This design was run with a modified .lib file in place of the original IHP SG13G2 PDK's. Gate delays, capacitances and power were changed (see the excerpt below), so these are not the results of the original IHP SG13G2. The PDK's .lef, .gds and wire RC files are unchanged.

===== src/rtl/rtc_pkg.sv =====
// Shared definitions for the real-time calendar.
// Contents:
//   - ASCII constants.
//   - The reset date 01.01.2000 00:00:00.
//   - Field limits.
//   - BCD helpers: conversion, increment, days_in_month.
package rtc_pkg;

  localparam logic [7:0] AsciiZero  = 8'h30;
  localparam logic [7:0] AsciiDot   = 8'h2E;
  localparam logic [7:0] AsciiColon = 8'h3A;
  localparam logic [7:0] AsciiSpace = 8'h20;
  localparam logic [7:0] AsciiLf    = 8'h0A;

  // Binary upper limits of each field.
  localparam logic [6:0] SecMax   = 7'd59;
  localparam logic [6:0] MinMax   = 7'd59;
  localparam logic [6:0] HourMax  = 7'd23;
  localparam logic [6:0] MonthMax = 7'd12;
  localparam logic [6:0] YearMax  = 7'd99;

  // All fields are two BCD digits. Year is the 20xx suffix.
  typedef struct packed {
    logic [7:0] year;
    logic [7:0] month;
    logic [7:0] day;
    logic [7:0] hour;
    logic [7:0] min;
    logic [7:0] sec;
  } rtc_time_t;

  localparam rtc_time_t RstTime = '{
    year:  8'h00,
    month: 8'h01,
    day:   8'h01,
    hour:  8'h00,
    min:   8'h00,
    sec:   8'h00
  };

  function automatic logic [6:0] bcd_to_bin(input logic [7:0] bcd);
    return ({3'b000, bcd[7:4]} * 7'd10) + {3'b000, bcd[3:0]};
  endfunction

  function automatic logic bcd_ok(input logic [7:0] bcd);
    return (bcd[7:4] <= 4'd9) && (bcd[3:0] <= 4'd9);
  endfunction

  // Adds one to a valid BCD byte. The caller handles field wrap.
  function automatic logic [7:0] bcd_inc(input logic [7:0] bcd);
    if (bcd[3:0] == 4'd9) begin
      return {bcd[7:4] + 4'd1, 4'd0};
    end
    return {bcd[7:4], bcd[3:0] + 4'd1};
  endfunction

  // Uses the year mod 4 leap rule, which is exact for 2000-2099.
  // Returns 0 for an out-of-range month.
  function automatic logic [4:0] days_in_month(input logic [7:0] month, input logic [7:0] year);
    logic [6:0] m;
    logic [6:0] y;
    m = bcd_to_bin(month);
    y = bcd_to_bin(year);
    case (m)
      7'd1, 7'd3, 7'd5, 7'd7, 7'd8, 7'd10, 7'd12: return 5'd31;
      7'd4, 7'd6, 7'd9, 7'd11:                     return 5'd30;
      7'd2:                                        return ((y % 7'd4) == 7'd0) ? 5'd29 : 5'd28;
      default:                                     return 5'd0;
    endcase
  endfunction

  function automatic logic [7:0] ascii_digit(input logic [3:0] nibble);
    return AsciiZero + {4'h0, nibble};
  endfunction

endpackage


===== src/rtl/rtc_calendar_if.sv =====
// Command, snapshot/read and live-field signals of the calendar.
// Signal groups:
//   - set_*: time-set request, with the set_err reject pulse.
//   - snap_req/rd_index/rd_char: snapshot-then-read string port.
//   - sec_pulse and sec..year: live BCD outputs.
// Modports:
//   - master: the command/transmit side.
//   - slave:  the calendar.
interface rtc_calendar_if;
  logic       set_valid;
  logic [7:0] set_sec;
  logic [7:0] set_min;
  logic [7:0] set_hour;
  logic [7:0] set_day;
  logic [7:0] set_month;
  logic [7:0] set_year;
  logic       set_err;
  logic       snap_req;
  logic [4:0] rd_index;
  logic [7:0] rd_char;
  logic       sec_pulse;
  logic [7:0] sec;
  logic [7:0] min;
  logic [7:0] hour;
  logic [7:0] day;
  logic [7:0] month;
  logic [7:0] year;

  modport master (
    output set_valid, set_sec, set_min, set_hour, set_day, set_month, set_year,
    output snap_req, rd_index,
    input  set_err, rd_char, sec_pulse, sec, min, hour, day, month, year
  );

  modport slave (
    input  set_valid, set_sec, set_min, set_hour, set_day, set_month, set_year,
    input  snap_req, rd_index,
    output set_err, rd_char, sec_pulse, sec, min, hour, day, month, year
  );
endinterface


===== src/rtl/rtc_prescaler.sv =====
// One-second prescaler.
// The counter runs 0..CLK_HZ-1 and wraps to 0.
// Ports:
//   - clk, reset: clock and active-low asynchronous reset.
//   - clear: synchronous restart to 0.
//   - tick: high on the terminal-count cycle.
module rtc_prescaler #(
  parameter int unsigned CLK_HZ = 100000000
) (
  input  logic clk,
  input  logic reset,
  input  logic clear,
  output logic tick
);

  localparam int unsigned CntW = (CLK_HZ > 1) ? $clog2(CLK_HZ) : 1;

  logic [CntW-1:0] cnt_q;
  logic [CntW-1:0] cnt_d;

  assign tick = (cnt_q == CntW'(CLK_HZ - 1));

  always_comb begin
    cnt_d = cnt_q + CntW'(1);
    if (clear || tick) begin
      cnt_d = '0;
    end
  end

  always_ff @(posedge clk or negedge reset) begin
    if (!reset) begin
      cnt_q <= '0;
    end else begin
      cnt_q <= cnt_d;
    end
  end

endmodule


===== src/rtl/rtc_calendar.sv =====
// Real-time BCD calendar, 01.01.2000 to 31.12.2099.
// Ports:
//   - clk, reset: system clock and active-low asynchronous reset.
//   - bus (slave): time-set, snapshot/read, sec_pulse and the live fields.
// Behaviour:
//   - A valid set overrides a coincident tick and restarts the prescaler.
//   - snap_req copies the live fields into shadow registers.
//   - rd_char is a registered lookup of the "DD.MM.YYYY HH:MM:SS\n" shadow string.
module rtc_calendar
  import rtc_pkg::*;
#(
  parameter int unsigned CLK_HZ = 100000000
) (
  input logic          clk,
  input logic          reset,
  rtc_calendar_if.slave bus
);

  logic      tick;
  logic      set_fields_ok;
  logic      set_ok;
  rtc_time_t set_time;
  rtc_time_t adv_time;
  rtc_time_t live_q, live_d;
  rtc_time_t shadow_q;
  logic      sec_pulse_q;
  logic      set_err_q;
  logic [7:0] rd_char_q, rd_char_d;

  assign set_time = '{
    year:  bus.set_year,
    month: bus.set_month,
    day:   bus.set_day,
    hour:  bus.set_hour,
    min:   bus.set_min,
    sec:   bus.set_sec
  };

  // Validate the set fields. The month range check also guarantees that days_in_month is non-zero.
  always_comb begin
    set_fields_ok = bcd_ok(set_time.sec) && bcd_ok(set_time.min) && bcd_ok(set_time.hour) &&
                    bcd_ok(set_time.day) && bcd_ok(set_time.month) && bcd_ok(set_time.year);
    set_fields_ok = set_fields_ok &&
                    (bcd_to_bin(set_time.sec) <= SecMax) &&
                    (bcd_to_bin(set_time.min) <= MinMax) &&
                    (bcd_to_bin(set_time.hour) <= HourMax) &&
                    (bcd_to_bin(set_time.month) >= 7'd1) &&
                    (bcd_to_bin(set_time.month) <= MonthMax) &&
                    (bcd_to_bin(set_time.year) <= YearMax) &&
                    (bcd_to_bin(set_time.day) >= 7'd1) &&
                    (bcd_to_bin(set_time.day) <=
                     {2'b00, days_in_month(set_time.month, set_time.year)});
  end

  assign set_ok = bus.set_valid && set_fields_ok;

  rtc_prescaler #(
    .CLK_HZ(CLK_HZ)
  ) u_prescaler (
    .clk  (clk),
    .reset(reset),
    .clear(set_ok),
    .tick (tick)
  );

  // Carry chain: each field advances only when every lower field wraps.
  always_comb begin
    logic sec_wrap, min_wrap, hour_wrap, day_wrap, month_wrap;
    sec_wrap   = (live_q.sec == 8'h59);
    min_wrap   = (live_q.min == 8'h59);
    hour_wrap  = (live_q.hour == 8'h23);
    day_wrap   = (bcd_to_bin(live_q.day) == {2'b00, days_in_month(live_q.month, live_q.year)});
    month_wrap = (live_q.month == 8'h12);

    adv_time     = live_q;
    adv_time.sec = sec_wrap ? 8'h00 : bcd_inc(live_q.sec);
    if (sec_wrap) begin
      adv_time.min = min_wrap ? 8'h00 : bcd_inc(live_q.min);
    end
    if (sec_wrap && min_wrap) begin
      adv_time.hour = hour_wrap ? 8'h00 : bcd_inc(live_q.hour);
    end
    if (sec_wrap && min_wrap && hour_wrap) begin
      adv_time.day = day_wrap ? 8'h01 : bcd_inc(live_q.day);
    end
    if (sec_wrap && min_wrap && hour_wrap && day_wrap) begin
      adv_time.month = month_wrap ? 8'h01 : bcd_inc(live_q.month);
    end
    if (sec_wrap && min_wrap && hour_wrap && day_wrap && month_wrap) begin
      adv_time.year = (live_q.year == 8'h99) ? 8'h00 : bcd_inc(live_q.year);
    end
  end

  always_comb begin
    live_d = live_q;
    if (set_ok) begin
      live_d = set_time;
    end else if (tick) begin
      live_d = adv_time;
    end
  end

  always_comb begin
    rd_char_d = 8'h00;
    case (bus.rd_index)
      5'd0:    rd_char_d = ascii_digit(shadow_q.day[7:4]);
      5'd1:    rd_char_d = ascii_digit(shadow_q.day[3:0]);
      5'd2:    rd_char_d = AsciiDot;
      5'd3:    rd_char_d = ascii_digit(shadow_q.month[7:4]);
      5'd4:    rd_char_d = ascii_digit(shadow_q.month[3:0]);
      5'd5:    rd_char_d = AsciiDot;
      5'd6:    rd_char_d = ascii_digit(4'd2);
      5'd7:    rd_char_d = ascii_digit(4'd0);
      5'd8:    rd_char_d = ascii_digit(shadow_q.year[7:4]);
      5'd9:    rd_char_d = ascii_digit(shadow_q.year[3:0]);
      5'd10:   rd_char_d = AsciiSpace;
      5'd11:   rd_char_d = ascii_digit(shadow_q.hour[7:4]);
      5'd12:   rd_char_d = ascii_digit(shadow_q.hour[3:0]);
      5'd13:   rd_char_d = AsciiColon;
      5'd14:   rd_char_d = ascii_digit(shadow_q.min[7:4]);
      5'd15:   rd_char_d = ascii_digit(shadow_q.min[3:0]);
      5'd16:   rd_char_d = AsciiColon;
      5'd17:   rd_char_d = ascii_digit(shadow_q.sec[7:4]);
      5'd18:   rd_char_d = ascii_digit(shadow_q.sec[3:0]);
      5'd19:   rd_char_d = AsciiLf;
      default: rd_char_d = 8'h00;
    endcase
  end

  always_ff @(posedge clk or negedge reset) begin
    if (!reset) begin
      live_q      <= RstTime;
      shadow_q    <= RstTime;
      sec_pulse_q <= 1'b0;
      set_err_q   <= 1'b0;
      rd_char_q   <= 8'h00;
    end else begin
      live_q <= live_d;
      // Captures the pre-edge live value, even when a tick or set lands on the same edge.
      if (bus.snap_req) begin
        shadow_q <= live_q;
      end
      sec_pulse_q <= tick && !set_ok;
      set_err_q   <= bus.set_valid && !set_fields_ok;
      rd_char_q   <= rd_char_d;
    end
  end

  assign bus.sec       = live_q.sec;
  assign bus.min       = live_q.min;
  assign bus.hour      = live_q.hour;
  assign bus.day       = live_q.day;
  assign bus.month     = live_q.month;
  assign bus.year      = live_q.year;
  assign bus.sec_pulse = sec_pulse_q;
  assign bus.set_err   = set_err_q;
  assign bus.rd_char   = rd_char_q;

endmodule

===== src/flat_wrapper.sv =====
// flat-port wrapper written by rule: the top's interface ports become plain ports
module rtc_calendar_flat import rtc_pkg::*;
#(
  parameter int unsigned CLK_HZ = 100000000
)
  (clk, reset, bus_set_valid, bus_set_sec, bus_set_min, bus_set_hour, bus_set_day, bus_set_month, bus_set_year, bus_snap_req, bus_rd_index, bus_set_err, bus_rd_char, bus_sec_pulse, bus_sec, bus_min, bus_hour, bus_day, bus_month, bus_year);
  rtc_calendar_if bus_i ();
  input logic clk;
  input logic reset;
  input wire logic [$bits(bus_i.set_valid)-1:0] bus_set_valid;
  input wire logic [$bits(bus_i.set_sec)-1:0] bus_set_sec;
  input wire logic [$bits(bus_i.set_min)-1:0] bus_set_min;
  input wire logic [$bits(bus_i.set_hour)-1:0] bus_set_hour;
  input wire logic [$bits(bus_i.set_day)-1:0] bus_set_day;
  input wire logic [$bits(bus_i.set_month)-1:0] bus_set_month;
  input wire logic [$bits(bus_i.set_year)-1:0] bus_set_year;
  input wire logic [$bits(bus_i.snap_req)-1:0] bus_snap_req;
  input wire logic [$bits(bus_i.rd_index)-1:0] bus_rd_index;
  output wire logic [$bits(bus_i.set_err)-1:0] bus_set_err;
  output wire logic [$bits(bus_i.rd_char)-1:0] bus_rd_char;
  output wire logic [$bits(bus_i.sec_pulse)-1:0] bus_sec_pulse;
  output wire logic [$bits(bus_i.sec)-1:0] bus_sec;
  output wire logic [$bits(bus_i.min)-1:0] bus_min;
  output wire logic [$bits(bus_i.hour)-1:0] bus_hour;
  output wire logic [$bits(bus_i.day)-1:0] bus_day;
  output wire logic [$bits(bus_i.month)-1:0] bus_month;
  output wire logic [$bits(bus_i.year)-1:0] bus_year;
  assign bus_i.set_valid = bus_set_valid;
  assign bus_i.set_sec = bus_set_sec;
  assign bus_i.set_min = bus_set_min;
  assign bus_i.set_hour = bus_set_hour;
  assign bus_i.set_day = bus_set_day;
  assign bus_i.set_month = bus_set_month;
  assign bus_i.set_year = bus_set_year;
  assign bus_i.snap_req = bus_snap_req;
  assign bus_i.rd_index = bus_rd_index;
  assign bus_set_err = bus_i.set_err;
  assign bus_rd_char = bus_i.rd_char;
  assign bus_sec_pulse = bus_i.sec_pulse;
  assign bus_sec = bus_i.sec;
  assign bus_min = bus_i.min;
  assign bus_hour = bus_i.hour;
  assign bus_day = bus_i.day;
  assign bus_month = bus_i.month;
  assign bus_year = bus_i.year;
  rtc_calendar #(.CLK_HZ(CLK_HZ)) u_core (.clk(clk), .reset(reset), .bus(bus_i));
endmodule

===== config.mk =====
export PLATFORM = ihp-sg13g2
export DESIGN_NAME = rtc_calendar_flat
export DESIGN_NICKNAME = d
export VERILOG_FILES = /design/src/rtl/rtc_pkg.sv /design/src/rtl/rtc_calendar_if.sv /design/src/rtl/rtc_prescaler.sv /design/src/rtl/rtc_calendar.sv /design/src/flat_wrapper.sv
export SDC_FILE = /design/constraint.sdc
export NUM_CORES = 1
export LEC_CHECK = 0
export ABC_AREA = 1
export BUFFER_PORTS_ARGS = -buffer_cell sg13g2_buf_2
export CAP_MARGIN = 5
export CORE_ASPECT_RATIO = 1.4
export CORE_MARGIN = 20
export CORE_UTILIZATION = 35
export DETAILED_ROUTE_END_ITERATION = 8
export GPL_ROUTABILITY_DRIVEN = 0
export GPL_TIMING_DRIVEN = 1
export LIB_FILES = /design/modified/sg13g2_stdcell_typ_1p20V_25C.lib
export SYNTH_ARGS = -nofsm -noshare
export SYNTH_HDL_FRONTEND = slang
export SYNTH_HIERARCHICAL = 1
export SYNTH_SLANG_ARGS = --single-unit

===== constraint.sdc =====
create_clock -name clk -period 3.6 [get_ports clk]
set_input_delay 0.36 -clock clk [delete_from_list [all_inputs] [get_ports clk]]
set_output_delay 0.36 -clock clk [all_outputs]
set_load 0.1 [all_outputs]

===== ihp-sg13g2_excerpts/config.mk =====
# From ihp-sg13g2/config.mk (excerpt)
# The design's config.mk overrides what is set with ?=.
export DONT_USE_CELLS += \
sg13g2_lgcp_1 \
sg13g2_sighold \
sg13g2_slgcp_1 \
sg13g2_dfrbp_2
export CORE_MARGIN ?= 17.5
export PLACE_DENSITY ?= 0.65
export MIN_ROUTING_LAYER    ?= Metal2
export MAX_ROUTING_LAYER    ?= Metal5

===== ihp-sg13g2_excerpts/tech.lef =====
# From ihp-sg13g2/lef/sg13g2_tech.lef (excerpt)
LAYER Metal2
  TYPE ROUTING ;
  DIRECTION VERTICAL ;
  PITCH 0.48 ;
  WIDTH 0.20 ;
END Metal2
LAYER Metal3
  TYPE ROUTING ;
  DIRECTION HORIZONTAL ;
  PITCH 0.42 ;
  WIDTH 0.20 ;
END Metal3
LAYER Metal4
  TYPE ROUTING ;
  DIRECTION VERTICAL ;
  PITCH 0.48 ;
  WIDTH 0.20 ;
END Metal4
LAYER Metal5
  TYPE ROUTING ;
  DIRECTION HORIZONTAL ;
  PITCH 0.42 ;
  WIDTH 0.20 ;
END Metal5
# From ihp-sg13g2/lef/sg13g2_stdcell.lef (excerpt)
SITE CoreSite
  CLASS CORE ;
  SIZE 0.48 BY 3.78 ;
END CoreSite

===== ihp-sg13g2_excerpts/setRC.tcl =====
# From ihp-sg13g2/setRC.tcl (excerpt)
# kohm/um and pF/um, for estimates until the routed wires are extracted.
set_layer_rc -layer Metal2 -resistance 2.53519E-03 -capacitance 1.69121E-04
set_layer_rc -layer Metal3 -resistance 1.54329E-03 -capacitance 1.82832E-04
set_layer_rc -layer Metal4 -resistance 6.31424E-04 -capacitance 1.66454E-04
set_layer_rc -layer Metal5 -resistance 6.84051E-04 -capacitance 8.57431E-05
set_wire_rc -signal -resistance 2.07259E-03 -capacitance 1.73072E-04
set_wire_rc -clock -resistance 2.48603E-03 -capacitance 1.44812E-04

===== ihp-sg13g2_excerpts/modified/cells.lib =====
/* modified .lib: these are not the original PDK's values */
/* Excerpt of the modified library that the flow read. It holds, for a selection of cell families,
   the type with the most instances after synthesis of run 1. It also covers part of the worst setup
   path after layout of run 1. Some of that path's arcs have their delay table, with only the index
   points near the path's slews and loads. Where several tables fit an arc's edges, the slowest sets
   its delay; tables that set no delay on this path are left out. The other tables are samples, cut
   to their first index points. Other cells, attributes and tables are omitted. */
/* /design/modified/sg13g2_stdcell_typ_1p20V_25C.lib (modified) */
library (sg13g2_stdcell_typ_1p20V_25C) {
  delay_model : table_lookup;
  capacitive_load_unit (1,pf);
  leakage_power_unit : "1pW";
  time_unit : "1ns";
  voltage_unit : "1V";
  input_threshold_pct_fall : 50;
  input_threshold_pct_rise : 50;
  nom_voltage : 1.2;
  output_threshold_pct_fall : 50;
  output_threshold_pct_rise : 50;
  slew_lower_threshold_pct_fall : 20;
  slew_lower_threshold_pct_rise : 20;
  slew_upper_threshold_pct_fall : 80;
  slew_upper_threshold_pct_rise : 80;
  power_lut_template (POWER_7x7ds1) {
    variable_1 : input_transition_time;
    variable_2 : total_output_net_capacitance;
  }
  lu_table_template (TIMING_DELAY_7x7ds1) {
    variable_1 : input_net_transition;
    variable_2 : total_output_net_capacitance;
  }
  power_lut_template (passive_POWER_7x1ds1) {
    variable_1 : input_transition_time;
  }
  cell (sg13g2_a21oi_1) {
    area : 9.072;
    cell_leakage_power : 220.941;
    pin (Y) {
      direction : "output";
      function : "!((A1*A2)+B1)";
      timing () {
        related_pin : "B1";
        timing_sense : negative_unate;
        timing_type : combinational;
        when : "(A1 * !A2)";
        cell_rise (TIMING_DELAY_7x7ds1) {
          index_1 ("0.0186, 0.0966");
          index_2 ("0.001, 0.0234");
          values ( \
            "0.0292062, 0.117402", \
            "0.047173, 0.140659" \
          );
        }
      }
      internal_power () {
        related_pin : "B1";
        rise_power (POWER_7x7ds1) {
          index_1 ("0.0186, 0.0966, 0.174");
          index_2 ("0.001, 0.0234, 0.039");
          values ( \
            "0.00403475, 0.00483976, 0.0047655", \
            "0.0039278, 0.00439202, 0.00447843", \
            "0.00420486, 0.00425429, 0.00436135" \
          );
        }
      }
    }
    pin (A1) {
      direction : "input";
      capacitance : 0.00295364;
      rise_capacitance : 0.0029262;
      fall_capacitance : 0.00298108;
    }
    pin (A2) {
      direction : "input";
      capacitance : 0.0029885;
      rise_capacitance : 0.0030339;
      fall_capacitance : 0.0029431;
    }
    pin (B1) {
      direction : "input";
      capacitance : 0.00282072;
      rise_capacitance : 0.00288982;
      fall_capacitance : 0.00275163;
    }
  }
  cell (sg13g2_and2_1) {
    area : 9.072;
    cell_leakage_power : 191.278;
    pin (X) {
      direction : "output";
      function : "(A*B)";
      timing () {
        related_pin : "A";
        timing_sense : positive_unate;
        timing_type : combinational;
        cell_rise (TIMING_DELAY_7x7ds1) {
          index_1 ("0.0186, 0.0966");
          index_2 ("0.001, 0.0234, 0.039");
          values ( \
            "0.0384525, 0.0783476, 0.103695", \
            "0.0571226, 0.0975821, 0.122886" \
          );
        }
      }
    }
    pin (A) {
      direction : "input";
      capacitance : 0.00266969;
      rise_capacitance : 0.00267159;
      fall_capacitance : 0.00266778;
    }
    pin (B) {
      direction : "input";
      capacitance : 0.00266293;
      rise_capacitance : 0.00271897;
      fall_capacitance : 0.00260688;
    }
  }
  cell (sg13g2_buf_1) {
    area : 7.2576;
    cell_leakage_power : 172.095;
    pin (X) {
      direction : "output";
      function : "A";
      timing () {
        related_pin : "A";
        timing_sense : positive_unate;
        timing_type : combinational;
        cell_rise (TIMING_DELAY_7x7ds1) {
          index_1 ("0.0966, 0.174, 0.3294, 0.6408");
          index_2 ("0.001, 0.0234, 0.039, 0.0648");
          values ( \
            "0.061401, 0.110429, 0.142727, 0.195871", \
            "0.0768031, 0.126376, 0.158614, 0.211846", \
            "0.0983519, 0.150001, 0.182178, 0.23517", \
            "0.127321, 0.184266, 0.216167, 0.269091" \
          );
        }
      }
    }
    pin (A) {
      direction : "input";
      capacitance : 0.00221812;
      rise_capacitance : 0.00224688;
      fall_capacitance : 0.00218937;
    }
  }
  cell (sg13g2_dfrbpq_1) {
    area : 48.9888;
    cell_leakage_power : 827.036;
    pin (Q) {
      direction : "output";
      function : "IQ";
      timing () {
        related_pin : "CLK";
        timing_sense : non_unate;
        timing_type : rising_edge;
        cell_rise (TIMING_DELAY_7x7ds1) {
          index_1 ("0.0186, 0.0966, 0.174");
          index_2 ("0.001, 0.0234, 0.039");
          values ( \
            "0.131302, 0.186107, 0.222492", \
            "0.162862, 0.21815, 0.254633", \
            "0.184424, 0.23961, 0.276084" \
          );
        }
      }
    }
    pin (CLK) {
      direction : "input";
      capacitance : 0.00382216;
      rise_capacitance : 0.0040977;
      fall_capacitance : 0.00350069;
      internal_power () {
        rise_power (passive_POWER_7x1ds1) {
          index_1 ("0.0186, 0.0966");
          values ( \
            "0.0219831, 0.0212144" \
          );
        }
      }
    }
    pin (D) {
      direction : "input";
      capacitance : 0.00195908;
      rise_capacitance : 0.00194515;
      fall_capacitance : 0.00197301;
    }
    pin (RESET_B) {
      direction : "input";
      capacitance : 0.00701959;
      rise_capacitance : 0.00703329;
      fall_capacitance : 0.00700816;
    }
    ff (IQ,IQN) {
      clear : "RESET_B'";
      clocked_on : "CLK";
      next_state : "D";
    }
  }
  cell (sg13g2_inv_1) {
    area : 5.4432;
    cell_leakage_power : 117.816;
    pin (Y) {
      direction : "output";
      function : "!(A)";
      timing () {
        related_pin : "A";
        timing_sense : negative_unate;
        timing_type : combinational;
        cell_fall (TIMING_DELAY_7x7ds1) {
          index_1 ("0.0186, 0.0966");
          index_2 ("0.001, 0.0234, 0.039");
          values ( \
            "0.0119303, 0.0432889, 0.0639648", \
            "0.0238105, 0.07071, 0.0932892" \
          );
        }
      }
    }
    pin (A) {
      direction : "input";
      capacitance : 0.00407178;
      rise_capacitance : 0.00414526;
      fall_capacitance : 0.00399831;
    }
  }
  cell (sg13g2_mux2_1) {
    area : 18.144;
    cell_leakage_power : 416.313;
    pin (X) {
      direction : "output";
      function : "(!S*A0)+(S*A1)";
      timing () {
        related_pin : "A0";
        timing_sense : positive_unate;
        timing_type : combinational;
        cell_fall (TIMING_DELAY_7x7ds1) {
          index_1 ("0.0186, 0.0966");
          index_2 ("0.001, 0.0234, 0.039");
          values ( \
            "0.0962135, 0.1699, 0.207002", \
            "0.127495, 0.202261, 0.239548" \
          );
        }
      }
    }
    pin (A0) {
      direction : "input";
      capacitance : 0.00286397;
      rise_capacitance : 0.0029077;
      fall_capacitance : 0.00282022;
    }
    pin (A1) {
      direction : "input";
      capacitance : 0.00297115;
      rise_capacitance : 0.00301471;
      fall_capacitance : 0.00292759;
    }
    pin (S) {
      direction : "input";
      capacitance : 0.00520182;
      rise_capacitance : 0.00524949;
      fall_capacitance : 0.00515415;
    }
  }
  cell (sg13g2_nand2_1) {
    area : 7.2576;
    cell_leakage_power : 105.619;
    pin (Y) {
      direction : "output";
      function : "!(A*B)";
    }
    pin (A) {
      direction : "input";
      capacitance : 0.00424232;
      rise_capacitance : 0.00430363;
      fall_capacitance : 0.004181;
    }
    pin (B) {
      direction : "input";
      capacitance : 0.00437784;
      rise_capacitance : 0.00455116;
      fall_capacitance : 0.00420449;
    }
  }
  cell (sg13g2_nand4_1) {
    area : 10.8864;
    pin (Y) {
      direction : "output";
      function : "!(A*B*C*D)";
      timing () {
        related_pin : "B";
        timing_sense : negative_unate;
        timing_type : combinational;
        cell_fall (TIMING_DELAY_7x7ds1) {
          index_1 ("0.0186, 0.0966");
          index_2 ("0.001, 0.0234");
          values ( \
            "0.0690865, 0.241722", \
            "0.0941914, 0.272788" \
          );
        }
      }
    }
    pin (A) {
      direction : "input";
      capacitance : 0.00422041;
      rise_capacitance : 0.00426663;
      fall_capacitance : 0.00417418;
    }
    pin (B) {
      direction : "input";
      capacitance : 0.0044252;
      rise_capacitance : 0.00456726;
      fall_capacitance : 0.00428312;
    }
    pin (C) {
      direction : "input";
      capacitance : 0.00445273;
      rise_capacitance : 0.00461348;
      fall_capacitance : 0.00429199;
    }
    pin (D) {
      direction : "input";
      capacitance : 0.00440903;
      rise_capacitance : 0.00458827;
      fall_capacitance : 0.00422981;
    }
  }
  cell (sg13g2_nor2_1) {
    area : 7.2576;
    cell_leakage_power : 205.65;
    pin (Y) {
      direction : "output";
      function : "!(A+B)";
      timing () {
        related_pin : "B";
        timing_sense : negative_unate;
        timing_type : combinational;
        cell_fall (TIMING_DELAY_7x7ds1) {
          index_1 ("0.0966, 0.174");
          index_2 ("0.001, 0.0234");
          values ( \
            "0.0254859, 0.0706708", \
            "0.0321807, 0.0909526" \
          );
        }
      }
      internal_power () {
        related_pin : "B";
        rise_power (POWER_7x7ds1) {
          index_1 ("0.0186, 0.0966, 0.174");
          index_2 ("0.001, 0.0234");
          values ( \
            "0.00307025, 0.00364451", \
            "0.0029556, 0.00329636", \
            "0.00316739, 0.00326596" \
          );
        }
      }
    }
    pin (A) {
      direction : "input";
      capacitance : 0.00456102;
      rise_capacitance : 0.00451827;
      fall_capacitance : 0.00460377;
    }
    pin (B) {
      direction : "input";
      capacitance : 0.00437859;
      rise_capacitance : 0.00448915;
      fall_capacitance : 0.00426801;
    }
  }
  cell (sg13g2_o21ai_1) {
    area : 9.072;
    cell_leakage_power : 195.026;
    pin (Y) {
      direction : "output";
      function : "!((A1+A2)*B1)";
      timing () {
        related_pin : "A1";
        timing_sense : negative_unate;
        timing_type : combinational;
        cell_rise (TIMING_DELAY_7x7ds1) {
          index_1 ("0.0186, 0.0966");
          index_2 ("0.001, 0.0234, 0.039");
          values ( \
            "0.0447838, 0.14983, 0.221759", \
            "0.0638834, 0.171541, 0.24366" \
          );
        }
      }
    }
    pin (A1) {
      direction : "input";
      capacitance : 0.00421444;
      rise_capacitance : 0.00433023;
      fall_capacitance : 0.00409865;
    }
    pin (A2) {
      direction : "input";
      capacitance : 0.00417575;
      rise_capacitance : 0.00440942;
      fall_capacitance : 0.00394207;
    }
    pin (B1) {
      direction : "input";
      capacitance : 0.00401204;
      rise_capacitance : 0.00412453;
      fall_capacitance : 0.00389955;
    }
  }
  cell (sg13g2_or2_1) {
    area : 9.072;
    cell_leakage_power : 199.917;
    pin (X) {
      direction : "output";
      function : "(A+B)";
      timing () {
        related_pin : "A";
        timing_sense : positive_unate;
        timing_type : combinational;
        cell_rise (TIMING_DELAY_7x7ds1) {
          index_1 ("0.0186, 0.0966, 0.174");
          index_2 ("0.001, 0.0234, 0.039");
          values ( \
            "0.0614397, 0.133352, 0.180694", \
            "0.101948, 0.174431, 0.22183", \
            "0.128072, 0.201502, 0.248857" \
          );
        }
      }
    }
    pin (A) {
      direction : "input";
      capacitance : 0.00274031;
      rise_capacitance : 0.00272982;
      fall_capacitance : 0.00275079;
    }
    pin (B) {
      direction : "input";
      capacitance : 0.0025498;
      rise_capacitance : 0.00260735;
      fall_capacitance : 0.00249225;
    }
  }
  cell (sg13g2_tielo) {
    area : 7.2576;
    cell_leakage_power : 85.0366;
    pin (L_LO) {
      direction : "output";
      function : "0";
    }
  }
  cell (sg13g2_xnor2_1) {
    area : 14.5152;
    cell_leakage_power : 338.895;
    pin (Y) {
      direction : "output";
      function : "!(A^B)";
      timing () {
        related_pin : "A";
        timing_sense : non_unate;
        timing_type : combinational;
        cell_rise (TIMING_DELAY_7x7ds1) {
          index_1 ("0.0186, 0.0966");
          index_2 ("0.0234, 0.039");
          values ( \
            "0.169638, 0.251476", \
            "0.198911, 0.28108" \
          );
        }
      }
    }
    pin (A) {
      direction : "input";
      capacitance : 0.0069148;
      rise_capacitance : 0.00695563;
      fall_capacitance : 0.00687398;
    }
    pin (B) {
      direction : "input";
      capacitance : 0.00625862;
      rise_capacitance : 0.00628482;
      fall_capacitance : 0.00623242;
    }
  }
}

(results with the modified .lib)
== Yosys cells after proc, flatten, opt, wreduce, memory -nomap -nowiden ==
Index checks and enable logic that the tools add are counted.

* Flip-flop bits (word level): 133
* Bits in latches: 0
* Bits in writable memories: 0
* Memory bits (read-only): 0
* Bits of input ports: 57
* Output and inout bits: 58
* Word-level logic and storage cells: 244
* Memories kept: 0

* Add/subtract/negate cells: 34
* $mul: 9
* Divide/modulo/power cells: 0
* Magnitude comparators: 20
* Equality and inequality tests: 56
* Shift-type cells: 0
* Multiplexer cells: 42
* Bitwise logic cells: 0
* Reductions and logical operators: 61

{| class="wikitable"
|+ Operators with widths
! cell !! number
|-
| $mux W8 || 23
|-
| $pmux W8 S18 || 1
|-
| $mux W48 || 2
|-
| $add A6 B4 Y7 const A || 12
|-
| $eq A7 B4 Y1 const B || 10
|-
| $add A7 B4 Y7 || 8
|-
| $eq A7 B3 Y1 const B || 8
|-
| $add A4 B1 Y4 const B || 12
|-
| $le A4 B4 Y1 const B || 12
|-
| $mul A4 B3 Y6 const B || 8
|-
| $eq A5 B4 Y1 const B || 8
|-
| $pmux W5 S3 || 2
|-
| $eq A7 B2 Y1 const B || 4
|-
| $add A27 B1 Y27 const B || 1
|-
| $eq A27 B27 Y1 const B || 1
|-
| $mux W27 || 1
|-
| $logic_and A1 B1 Y1 || 26
|-
| $eq A4 B4 Y1 const B || 6
|-
| $eq A5 B3 Y1 const B || 4
|-
| $eq A5 B5 Y1 const B || 4
|-
| $reduce_bool A3 Y1 || 6
|-
| $eq A8 B7 Y1 const B || 2
|-
| $reduce_and A3 Y1 || 5
|-
| $eq A7 B1 Y1 const B || 2
|-
| other kinds (24) || 54
|}

== Longest topological paths before layout ==
Gate-level depths: netlist of run 1.

* Depth after elaboration: 18
* Depth in mapped cells: 25
* Depth with buffers taken out: 23

== Cells and area by module ==
Netlist of run 1, hierarchy kept.

{| class="wikitable"
|+ By module, submodules not included
! module !! times used !! cells each !! area each (um^2) !! seq. area each (um^2)
|-
| rtc_calendar || 1 || 1,159 || 13,833.6 || 5,094.8
|-
| rtc_prescaler || 1 || 139 || 2,320.6 || 1,322.7
|}

== Worst setup path before layout of run 1 ==
Ideal clock, no wire load.

* Path kind: input port to flip-flop
* Start: in bus_set_day[6]
* End: reg u_core.u_prescaler.cnt_q[24]
* Setup time: 102 ps
* Arrival time: 1,594 ps
* Data required time: 3,498 ps
* Setup slack: 1,905 ps
* Stages: 23
* Buffers on the path: 5
* Cell sequence: buf_2 > and2_1 > buf_4 > nor2_1 > nand2_1 > nor2_1 > inv_1 > nor3_1 > nor2_1 > nor2_1 > inv_1 > nor2_1 > and3_1 > nand2_1 > nor2_2 > inv_1 > nor2_1 > buf_4 > buf_2 > nor2_1 > inv_1 > buf_1 > nor3_1

* Word-level cells in the longest chain between the ends: 16
* Elaborated cells on any way between the ends: 20
* Classes of those cells: add/sub: 1; mul: 1; order compare: 3; mux: 1; reduce/logical: 14

{| class="wikitable"
|+ Ends and longest elaborated chain
! element !! RTL line !! RTL
|-
| start: declaration || flat_wrapper.sv:14 || <nowiki>input wire logic [$bits(bus_i.set_day)-1:0] bus_set_day;</nowiki>
|-
| parallel branches: the longest is 12 deep, another holds $add A7 B4 Y7 || -- ||
|-
| $logic_and A1 B1 Y1 * || rtc_calendar.sv:50 || <nowiki>(bcd_to_bin(set_time.day) >= 7'd1) &&</nowiki>
|-
| $logic_and A1 B1 Y1 * || rtc_calendar.sv:55 || <nowiki>assign set_ok = bus.set_valid && set_fields_ok;</nowiki>
|-
| net u_core.set_ok || rtc_calendar.sv:21 || <nowiki>logic set_ok;</nowiki>
|-
| $logic_or A1 B1 Y1 * || rtc_prescaler.sv:25 || <nowiki>if (clear || tick) begin</nowiki>
|-
| $mux W27 * || rtc_prescaler.sv:25 ||
|-
| net u_core.u_prescaler.cnt_d[24] || rtc_prescaler.sv:19 || <nowiki>logic [CntW-1:0] cnt_d;</nowiki>
|-
| end signal: assignment || rtc_prescaler.sv:34 || <nowiki>cnt_q <= cnt_d;</nowiki>
|-
| end: declaration || rtc_prescaler.sv:18 || <nowiki>logic [CntW-1:0] cnt_q;</nowiki>
|}

Mark *: on every way through the listed nets, which the timed path passes.
A chain may end at the register's enable or synchronous reset.

== Worst setup path after layout of run 1 ==
* Start: in bus_set_month[4]
* End: reg u_core.live_q, in the netlist u_core/bus.sec[0]

* Word-level cells in the longest chain between the ends: 14
* Elaborated cells on any way between the ends: 35
* Classes of those cells: add/sub: 1; mul: 1; order compare: 4; eq/ne: 12; mux: 2; reduce/logical: 15

{| class="wikitable"
|+ Ends and longest elaborated chain
! element !! RTL line !! RTL
|-
| start: declaration || flat_wrapper.sv:15 || <nowiki>input wire logic [$bits(bus_i.set_month)-1:0] bus_set_month;</nowiki>
|-
| parallel branches: the longest is 11 deep, another holds $add A7 B4 Y7 || -- ||
|-
| $logic_and A1 B1 Y1 * || rtc_calendar.sv:50 ||
|-
| $logic_and A1 B1 Y1 * || rtc_calendar.sv:55 ||
|-
| $mux W48 / $reduce_bool A2 Y1 (equally long branches) || -- ||
|-
| end signal: assignment || rtc_calendar.sv:132 || <nowiki>live_q <= RstTime;</nowiki>
|-
| end signal: assignment || rtc_calendar.sv:138 || <nowiki>live_q <= live_d;</nowiki>
|-
| end: declaration || rtc_calendar.sv:24 || <nowiki>rtc_time_t live_q, live_d;</nowiki>
|}

Mark *: on every way between the ends.

== Cells and area after synthesis of run 1, for the excerpt's cell types ==
{| class="wikitable"
|+ Cells by type
! library cell !! number !! area of all instances (um^2)
|-
| nor2_1 || 375 || 2,721.6
|-
| inv_1 || 205 || 1,115.9
|-
| a21oi_1 || 153 || 1,388.0
|-
| dfrbpq_1 || 131 || 6,417.5
|-
| nand2_1 || 31 || 225.0
|-
| and2_1 || 29 || 263.1
|-
| buf_1 || 24 || 174.2
|-
| xnor2_1 || 21 || 304.8
|-
| o21ai_1 || 15 || 136.1
|-
| nand4_1 || 12 || 130.6
|-
| mux2_1 || 2 || 36.3
|-
| or2_1 || 1 || 9.1
|-
| tielo || 1 || 7.3
|-
| types not in the excerpt (24) || 298 || 3,224.8
|-
| all cells || 1,298 || 16,154.2
|}

== Cell delays on the worst setup path of the routed design of run 1 ==
Loads are pin plus wire capacitance. Wire resistance can move a delay away from a plain table lookup.

* Path kind: input port to flip-flop
* Arrival at the input port: 0.3600 ns

{| class="wikitable"
|+ Arc by arc
! library cell !! arc !! edge in and out !! input wire delay (ns) !! input transition (ns) !! fanout !! load capacitance (pF) !! arc delay (ns)
|-
| buf_2 || A to X || rise to rise || 0.0000 || 0.0001 || 5 || 0.0396 || 0.0780
|-
| inv_1 || A to Y || rise to fall || 0.0006 || 0.0659 || 2 || 0.0142 || 0.0431
|-
| nor2_2 || A to Y || fall to rise || 0.0001 || 0.0348 || 3 || 0.0201 || 0.0604
|-
| xnor2_1 || A to Y || rise to rise || 0.0001 || 0.0584 || 5 || 0.0312 || 0.2251
|-
| nor3_1 || A to Y || rise to fall || 0.0004 || 0.2519 || 2 || 0.0174 || 0.0957
|-
| nor2_1 || B to Y || fall to rise || 0.0003 || 0.0664 || 2 || 0.0160 || 0.0844
|-
| nand4_1 || B to Y || rise to fall || 0.0002 || 0.0884 || 1 || 0.0099 || 0.1624
|-
| nor3_2 || A to Y || fall to rise || 0.0001 || 0.1402 || 8 || 0.0624 || 0.2242
|-
| buf_1 || A to X || rise to rise || 0.0005 || 0.2432 || 7 || 0.0320 || 0.1543
|-
| buf_1 || A to X || rise to rise || 0.0006 || 0.1013 || 7 || 0.0392 || 0.1436
|-
| buf_1 || A to X || rise to rise || 0.0010 || 0.1221 || 8 || 0.0431 || 0.1559
|-
| nor2_1 || B to Y || rise to fall || 0.0011 || 0.1338 || 2 || 0.0084 || 0.0457
|-
| mux2_1 || A0 to X || fall to fall || 0.0001 || 0.0312 || 1 || 0.0033 || 0.1089
|-
| a21oi_1 || B1 to Y || fall to rise || 0.0000 || 0.0355 || 1 || 0.0048 || 0.0484
|-
| inv_1 || A to Y || rise to fall || 0.0000 || 0.0461 || 1 || 0.0029 || 0.0192
|}

* Arrival time: 2.0146 ns
* Data required time: 3.7636 ns
* Setup slack: 1.7490 ns

(results with the modified .lib)
==> results by stage, run 1 <==
GRT:
- The number of global-route vias before repair is roughly 8,700.
- The initial antenna violation count is 0.
- The global-route usage over all layers is under 10%.
- Entering global routing, the biggest net connects 17 pins.
- The global-route wire length before repair is approximately 59,000 um.
- The total grt overflow is 0.

Clock network:
- The cell sitting at the root of the clock tree is a sg13g2_buf_8.
- The count of clock tree sinks is between 100 and 150.
- The CTS tree is built.
- The hold buffer count at cts is 0.
- The later pin in the worst-skew pair is clocked with a latency of ~0.26 ns.
- TritonCTS created 49 clock buffers.
- The number of H-tree branching levels is 5.
- The clock passes through at most 3 buffers.
- The number of setup buffers added after CTS is 0.
- The number of gates given a new drive strength after cts is 0.
- Clock-pin slew was measured on the worst setup and hold paths at about 0.020 ns.

Layout:
- The finished layout holds 1,464 standard cells, fillers aside.
- The number of antenna diodes in the final layout is 0.
- The library cell used most frequently in the layout, excluding fill and tap cells, is sg13g2_nor2_1.
- Of the cells placed in the final design, the portion with a size suffix greater than 1 is roughly 15%.
- Compared with the post-synthesis result, the final layout area differs by 15.0%.
- The final layout net count is 1,520.
- The final standard cell area without fillers is around 19,000 um^2.
- In the layout the commonest cells are 375 x sg13g2_nor2_1, 208 x sg13g2_inv_1, 153 x sg13g2_a21oi_1, 131 x sg13g2_dfrbpq_1, 112 x sg13g2_buf_2.

Status:
- The checks that failed: fanout limit.
- The flow ran to the end, but the final reports show violations.

Setup path:
- The slowest stage of the critical path is the sg13g2_xnor2_1 cell.
- The critical-path maximum fanout is 8.
- The worst register-to-register path has a setup slack of 1.76 ns.
- The critical register-to-register path startpoint is u_core/u_prescaler/cnt_q[0]$_DFF_PN0_.
- Traced cell by cell, the critical path runs through buf_2, inv_1, nor2_2, xnor2_1, nor3_1, nor2_1, nand4_1, nor3_2, buf_1, buf_1, buf_1, nor2_1, mux2_1, a21oi_1, inv_1.
- Measured in cells, the most critical reg-to-reg path has a length of 16.
- The critical path capture point type is a register.
- Among the stages of the critical path, the cell type that occurs most often is sg13g2_buf_1.
- The delay contributed by the slowest stage of the critical path is about 0.23 ns.
- The worst endpoint data arrival time is 2.01 ns.
- The worst reg2reg path endpoint is u_core/bus.month[5]$_DFFE_PN0P_.
- For the worst setup path, the data required time is 3.76 ns.
- The kind of launch point of the worst setup path is an input pin.
- The launching instance or port of the critical path is bus_set_month[4].
- The worst setup path is of the in2reg kind.

Power:
- In this run the power density over the cells is approximately 370 nW/um^2.
- Of the total power, combinational logic draws 5.5%.
- The reported net switching power is between 800 and 900 uW.
- The maximum vdd drop is 6.47 mV.
- The fraction of power spent switching nets is about 12%.
- Summed over all cells, the static leakage comes to roughly 2600 nW.
- Per report_power, the sequential group accounts for 57.1% of the total.
- The clock power share is 37.5%.
- Internal power comes to around 6.0 mW.

Routing:
- Wires add up to just under 40,000 um.
- The number of remaining DRC errors is 0.
- Using the TritonRoute via totals, the vias-per-cell ratio works out to about 6.2.
- The number of search-and-repair iterations in the first detailed-routing pass is 4.
- The top routing layer in use is Metal4.
- The average wire length per cell after detail routing is approximately 27 um.
- The routed design uses between 1500 and 2000 um of Metal4 wire.
- The total number of vias is approximately 9,100.
- The wire length on Metal2 is approximately 22,000 um.
- In this run the remaining antenna-violating nets after routing total 0.
- In this run, the number of DRC markers left after iteration 0 of detailed routing was around 560.
- The routed design uses ~15,000 um of Metal3 wire.

Min path:
- The beginning of the worst hold path is u_core/u_prescaler/cnt_q[23]$_DFF_PN0_.
- The type of the tightest min-delay check is reg2reg.
- Counting instances, the worst hold path has a depth of 2.
- The end point of the worst hold path is u_core/u_prescaler/cnt_q[23]$_DFF_PN0_.

Placed design:
- The HPWL reported at the end of detailed placement is between 30,000 and 40,000 um.
- The placed instances occupy a cell area of around 17,000 um^2.
- The cell total after placement is about 1,400.
- In this run the tool buffered the top-level ports with about 110 buffer cells.

Flow run:
- The tool flagged a number of max-cap violations equal to 0.

Synthesis:
- The post-synthesis sequential area ratio is 39.7%.
- The count of cell types in the netlist is 37.
- The synthesized flop and latch total is ~130.
- The post-synthesis share of cell area spent on xor and xnor gates is 2.16%.
- The synthesized netlist devotes between 30% and 40% of its cell area to simple gates.
- After synthesis, the mean cell area works out to 12.4 um^2.
- The multiplexer share of the synthesized area is less than 1%.
- The top flip-flop cell by instance count after synthesis is sg13g2_dfrbpq_1.
- The cell count after synthesis is approximately 1,300.
- The Yosys warning count is 5.
- The mapped netlist covers between 15,000 and 20,000 um^2.
- The synthesized netlist devotes between 10% and 20% of its cell area to compound gates.
- After synthesis, the largest family of logic cells by area is simple AND/OR/NAND/NOR gates.

Floorplanning:
- The inserted tap cell count is 0.
- The number of placed I/O pins is between 100 and 150.
- The floorplan step defined a die boundary enclosing roughly 65,000 um^2.
- The core region is approximately 45,000 um^2.
- After floorplanning, the core was divided into 66 placement rows.
- The floorplan die width is 222 um.
- The initial utilization of the core area, before any placement, comes to between 30% and 40%.
- The height of the die is a little under 300 um.

STA:
- The number of hold violations in the final report is 0.
- Setup violations remaining at the end of the flow were counted as 0.
- The total negative slack for setup checks is 0 ns.
- The number of max-fanout violations in the final report came to 1.
- For the pin with the worst max-slew slack, the measured transition is 0.366 ns.
- The number of pins exceeding their max-slew limit in the final report is 0.
- Derived from the worst setup path, the maximum achievable clock frequency is around 540 MHz.
- Setup repair after global routing left no endpoint under its margin.
- For the final database, setup skew stands at 0.00649 ns.
- The minimum period implied by the final worst setup slack is around 1.9 ns.
- The final critical path takes up between 50% and 60% of the cycle.
- Headroom to the max-slew limit came out at 85.4%.
worst max-delay path: cells and delay by family:
| family | cells | cell delay [ns] |
|---|---|---|
| buf+inv | 6 | 0.59 |
| mux | 1 | 0.11 |
| xor+xnor | 1 | 0.23 |
| compound gates | 1 | 0.05 |
| simple gates | 6 | 0.67 |
metrics by stage:
| step | power [mW] | utilization, % | hold slack [ns] | worst slack [ns] |
|---|---|---|---|---|
| after floorplan | 4.20 | - | 0.212 | 1.90 |
| after global placement | 4.32 | 37.8 | 0.222 | 1.54 |
| after detailed placement | 4.32 | 37.8 | 0.225 | 1.51 |
| after CTS | 6.89 | 41.2 | 0.213 | 1.77 |
| after global routing | 7.00 | 41.2 | 0.205 | 1.64 |
| final | 6.88 | 41.2 | 0.230 | 1.75 |
final cells by class:
class,instances,area [um^2]
Multi-Input combinational cell,905,8080
Timing Repair Buffer,162,1380
Clock buffer,49,1500
Sequential cell,131,6420
Fill cell,2924,26600
Clock inverter,3,16.3
Inverter,212,1170
Tie cell,2,14.5
Yosys cell counts, types with 6 or more instances:
| cell type | number | area share [%] |
|---|---|---|
| sg13g2_a21oi_1 | 153 | 8.6 |
| sg13g2_a21oi_2 | 10 | 0.90 |
| sg13g2_a221oi_1 | 11 | 0.99 |
| sg13g2_a22oi_1 | 31 | 2.1 |
| sg13g2_and2_1 | 29 | 1.6 |
| sg13g2_and3_1 | 9 | 0.71 |
| sg13g2_and4_1 | 6 | 0.54 |
| sg13g2_buf_1 | 24 | 1.1 |
| sg13g2_buf_2 | 14 | 0.79 |
| sg13g2_buf_4 | 9 | 0.81 |
| sg13g2_dfrbpq_1 | 131 | 40 |
| sg13g2_inv_1 | 205 | 6.9 |
| sg13g2_inv_2 | 6 | 0.27 |
| sg13g2_nand2_1 | 31 | 1.4 |
| sg13g2_nand3_1 | 7 | 0.39 |
| sg13g2_nand4_1 | 12 | 0.81 |
| sg13g2_nor2_1 | 375 | 17 |
| sg13g2_nor2_2 | 16 | 1.1 |
| sg13g2_nor2b_1 | 25 | 1.4 |
| sg13g2_nor3_1 | 103 | 5.8 |
| sg13g2_nor3_2 | 7 | 0.71 |
| sg13g2_nor4_1 | 19 | 1.3 |
| sg13g2_o21ai_1 | 15 | 0.84 |
| sg13g2_xnor2_1 | 21 | 1.9 |
power groups by stage:
stage               clock network, mW  registers (mW)  logic [mW]
floorplan                           0            3.98       0.224
global placement                    0            3.95       0.370
detailed placement                  0            3.95       0.374
CTS                              2.59            3.93       0.376
global route                     2.66            3.93       0.409
finish                           2.58            3.93       0.376
sequential cells by signal (all words and copies together) (netlist names), 8 cells and up:
signal,cells
u_core/bus.day,8
u_core/u_prescaler/cnt_q,27
u_core/shadow_q,48
u_core/bus.min,8
u_core/bus.month,8
u_core/bus.hour,8
u_core/bus.sec,8
u_core/bus.year,8
cells by family after synthesis:
| logic type | Yosys count |
|---|---|
| and+or+nand+nor | 658 |
| AOI/OAI and AO/OA | 221 |
| buffers and inverters | 261 |
| DFF | 131 |
| xor gates and xnor gates | 24 |
| other | 1 |
| muxes | 2 |
worst max path at each step:
stage                                             end  slack [ns]  cells after the start
5_1_grt               u_core/bus.month[7]$_DFFE_PN0P_        1.64                     16
3_3_place_gp            u_core/bus.sec[0]$_DFFE_PN0P_        1.54                     15
6_report                u_core/bus.sec[0]$_DFFE_PN0P_        1.75                     15
3_5_place_dp            u_core/bus.sec[0]$_DFFE_PN0P_        1.51                     15
4_1_cts               u_core/bus.month[5]$_DFFE_PN0P_        1.77                     16
2_1_floorplan  u_core/u_prescaler/cnt_q[24]$_DFF_PN0_        1.90                     23
metal layers:
layer	vias to the layer above	global-route usage [%]
Metal2	4210	21.4
Metal3	241	11.3
Metal5	-	0
Metal1	4623	-
Metal4	0	0.365
(Power assumes the default switching activity.)
==> run 2: changes to the inputs <==
Clock period 3.6 ns to 1.5 ns, I/O delays scaled along.
(results with the modified .lib)
==> results by stage, run 2 (synthesized netlist as in run 1, its figures left out) <==
Layout:
- Leaving out fill and tap cells, the most frequent cell in the layout is sg13g2_nor2_1.
- Compared with the post-synthesis result, the final layout area differs by 19.8%.
- In the final layout, the registers with the most flip-flops are u_core/shadow_q: 48 flops, u_core/u_prescaler/cnt_q: 27 flops.
- The total area of sequential cells is 6440 um^2 (+0.31%).
- The number of flip-flops under the largest register name is 48 (unchanged).
- The multi-input logic area came to 8120 um^2 (+0.45%).
- The number of filler instances in the final layout was 2,836 (-3.0%).
- The share of final-layout standard cells stronger than drive strength 1 is 16.5% (+1.9 points).
- The final layout net count is 1,586 (+4.3%).
- The most flop-heavy register is u_core/shadow_q.
- Leaving out fill and tap cells, the most frequent cells in the layout are 373 x sg13g2_nor2_1, 208 x sg13g2_inv_1, 153 x sg13g2_a21oi_1, 120 x sg13g2_dfrbpq_1, 118 x sg13g2_buf_2.
- The diode insertion count for antenna repair is 0 (unchanged).

Clock network:
- The maximum number of buffers from clock root to sink is 3 (unchanged).
- The post-CTS clock slew at the launch and capture registers of the worst setup and hold paths came to 0.02 ns (about the same).
- The total clock buffers created by CTS is 49 (unchanged).
- The source-to-sink clock delay at the later pin of the worst-skew pair was 0.26 ns (about the same).
- The hold buffer count at cts is 0 (unchanged).
- The root buffer cell chosen for the clock tree is sg13g2_buf_8.
- The CTS tree is built.
- The number of H-tree branching levels was 5 (unchanged).
- The count of clock tree sinks came to 131 (unchanged).

Power:
- The leakage power figure is 2600 nW (-1.3%).
- The power share of the sequential group is 56.8% (-0.3 points).
- The share of total power in combinational logic was 5.6% (about the same).
- The clock power share was 37.6% (about the same).
- The maximum vdd drop is 20.9 mV (+220%).
- The total power is 16.6 mW (+140%).
- The fraction of power spent switching nets is 12.5% (+0.054 points).
- The reported net switching power is 2.07 mW (+140%).
- The power density over the cells is 858 nW/um^2 (+130%).
- The internal cell power came to 14.5 mW (+140%).

GRT:
- The pin count of the biggest net entering global routing is 17 (unchanged).
- The total grt overflow came to 0 (unchanged).
- The initial antenna violation count is 0 (unchanged).
- The number of global-route vias before repair is 8,934 (+2.8%).
- The global-route usage over all layers is 8.21% (+0.23 points).
- The global-route wire length before repair is 61,000 um (+2.6%).

Flow run:
- The reported max-cap violation count came to 0 (unchanged).

STA:
- The number of pins exceeding their max-slew limit in the final report was 0 (unchanged).
- The slew of the pin with the lowest slew margin is 0.242 ns (-0.125 ns).
- The number of hold violations in the final report is 0 (unchanged).
- The normalized max-slew margin is 90.4% (+5.0 points).
- Setup repair after global routing left no endpoint under its margin.
- The total negative slack for setup checks is 0 ns (unchanged).
- The number of max-fanout violations in the final report came to 1 (unchanged).
- The worst path needs 1.39 ns of the cycle, external delays included.
- The worst path uses 92.4% of the clock period.
- The total setup violations reported at the end of the flow is 0 (unchanged).
- The worst-case clock skew is 0.00746 ns (+0.000970 ns).
- The maximum clock rate is 722 MHz.
- The post-route worst setup slack is 0.114 ns (-1.63 ns).

Floorplanning:
- The die area is 65,200 um^2 (unchanged).
- The starting density of the core is 35.8% (unchanged).
- The number of placed I/O pins is 115 (unchanged).
- The number of placement rows is 66 (unchanged).
- The height of the die is 294 um (unchanged).
- The inserted tap cell count is 0 (unchanged).
- The floorplan die width is 222 um (unchanged).
- The core area is 45,100 um^2 (unchanged).

Setup path:
- The worst endpoint data arrival time is 1.55 ns (-0.46 ns).
- The critical register-to-register path startpoint is u_core/bus.month[6]$_DFFE_PN0P_.
- STA classifies the critical path endpoint as a register.
- The critical path is of the reg2reg type.
- The worst reg2reg path endpoint is u_core/bus.month[5]$_DFFE_PN0P_.
- The critical-path maximum fanout is 7 (-1).
- The worst reg-to-reg setup slack came to 0.11 ns (-1.65 ns).
- The critical path data required time is 1.66 ns (-2.10 ns).
- The number of cells traversed by the worst register-to-register path is 21 (+5).
- STA classifies the critical path startpoint as a register.

Min path:
- The worst hold path begins at bus_set_sec[0].
- The count of cells along the worst hold path is 3 (+1).
- The type of the tightest min-delay check is in2reg.
- The end point of the worst hold path is u_core/bus.sec[0]$_DFFE_PN0P_.

Routing:
- The Metal4 wirelength from detailed routing came to 1790 um (+3.1%).
- The detailed-routed wire length on Metal3 came to 15,500 um (+1.0%).
- The post-detailed-route count of antenna-violating nets was 0 (unchanged).
- The violation count after the first detailed-route iteration came to 614 (+10%).
- The number of remaining DRC errors was 0 (unchanged).
- The wire length on Metal2 is 22,800 um (+4.3%).
- The average wire length per cell after detail routing is 26.2 um (-1.7%).
- The post-detailed-routing wire length is 40,200 um (+3.0%).
- The total number of vias is 9,374 (+3.3%).
- The number of vias per cell is 6.11 (-1.4%).
- The number of search-and-repair iterations in the first detailed-routing pass is 4 (unchanged).

Placed design:
- The number of I/O port buffers is 112 (unchanged).
- The HPWL reported at the end of detailed placement is 33,200 um (+3.1%).
- The worst slack after detailed placement came to -0.0113 ns (-1.52 ns).

Status:
- The final reports fail on fanout limit.
- The run finished, with violations left.
## run 2: layout make-up
class | instances | share of cell area (%)
multi-input combinational | 905 | 42.0
sequential | 131 | 33.3
timing repair buffer | 228 | 10.6
clock buffer | 53 | 7.92
inverter | 212 | 6.05
clock inverter | 3 | 0.0844
tie | 2 | 0.0750
## run 2: worst max-delay path: stages (launching register included)
cell and delay [ns]:
sg13g2_dfrbpq_2 0.18, sg13g2_inv_1 0.06, sg13g2_nor2_1 0.09, sg13g2_nor2_1 0.05, sg13g2_nor2_2 0.07, sg13g2_nor2_1 0.03, sg13g2_nor2b_1 0.07, sg13g2_nor2_2 0.05
sg13g2_nor2_1 0.08, sg13g2_nor2_1 0.05, sg13g2_nor2_1 0.04, sg13g2_nor2b_1 0.02, sg13g2_nor3_1 0.05, sg13g2_inv_1 0.03, sg13g2_nor3_2 0.06, sg13g2_nor2_2 0.06
sg13g2_nor3_2 0.07, sg13g2_buf_8 0.07, sg13g2_and2_1 0.08, sg13g2_nor2_1 0.03, sg13g2_nor2_1 0.04, sg13g2_inv_1 0.02
## run 2: worst max path at each step
stage	start	end	slack [ns]	cells after the start
floorplan	u_core/bus.day[2]$_DFFE_PN0P_	u_core/bus.year[6]$_DFFE_PN0P_	0.001	15
global placement	bus_set_month[4]	u_core/bus.month[5]$_DFFE_PN0P_	0.004	15
detailed placement	bus_set_month[4]	u_core/bus.month[5]$_DFFE_PN0P_	-0.01	15
CTS	u_core/bus.month[6]$_DFFE_PN0P_	u_core/bus.month[5]$_DFFE_PN0P_	0.09	19
global route	u_core/bus.month[6]$_DFFE_PN0P_	u_core/bus.month[5]$_DFFE_PN0P_	0.02	21
finish	u_core/bus.month[6]$_DFFE_PN0P_	u_core/bus.month[5]$_DFFE_PN0P_	0.11	21
## run 2: power groups by stage
stage / clock (mW) / combinational, mW / sequential, mW
finish: 6.24 / 0.925 / 9.43
global route: 6.44 / 1.00 / 9.44
CTS: 6.27 / 0.926 / 9.43
detailed placement: 0 / 0.924 / 9.48
global placement: 0 / 0.913 / 9.48
floorplan: 0 / 0.537 / 9.55
## run 2: repair_timing
| item | in CTS | in global routing |
|---|---|---|
| gates resized for setup | 0 | 6 |
| setup buffers | 0 | 1 |
| endpoints found under the setup margin | 0 | 11 |
## run 2: layer usage
metal	share of wire, %	track usage, %
Metal3	39	11.3
Metal5	0.077	0
Metal4	4.5	0.358
Metal2	57	22.5
## run 2: stage by stage
| step | utilization, % | instance area (um^2) | hold slack [ns] | instances |
|---|---|---|---|---|
| 2_1_floorplan | - | 16200 | 0.212 | 1299 |
| 3_3_place_gp | 39.3 | 17800 | 0.221 | 1477 |
| 3_5_place_dp | 39.3 | 17800 | 0.227 | 1477 |
| 4_1_cts | 42.8 | 19300 | 0.00257 | 1533 |
| 5_1_grt | 42.9 | 19300 | 0.0151 | 1534 |
| 6_report | 42.9 | 19300 | 0.0271 | 1534 |
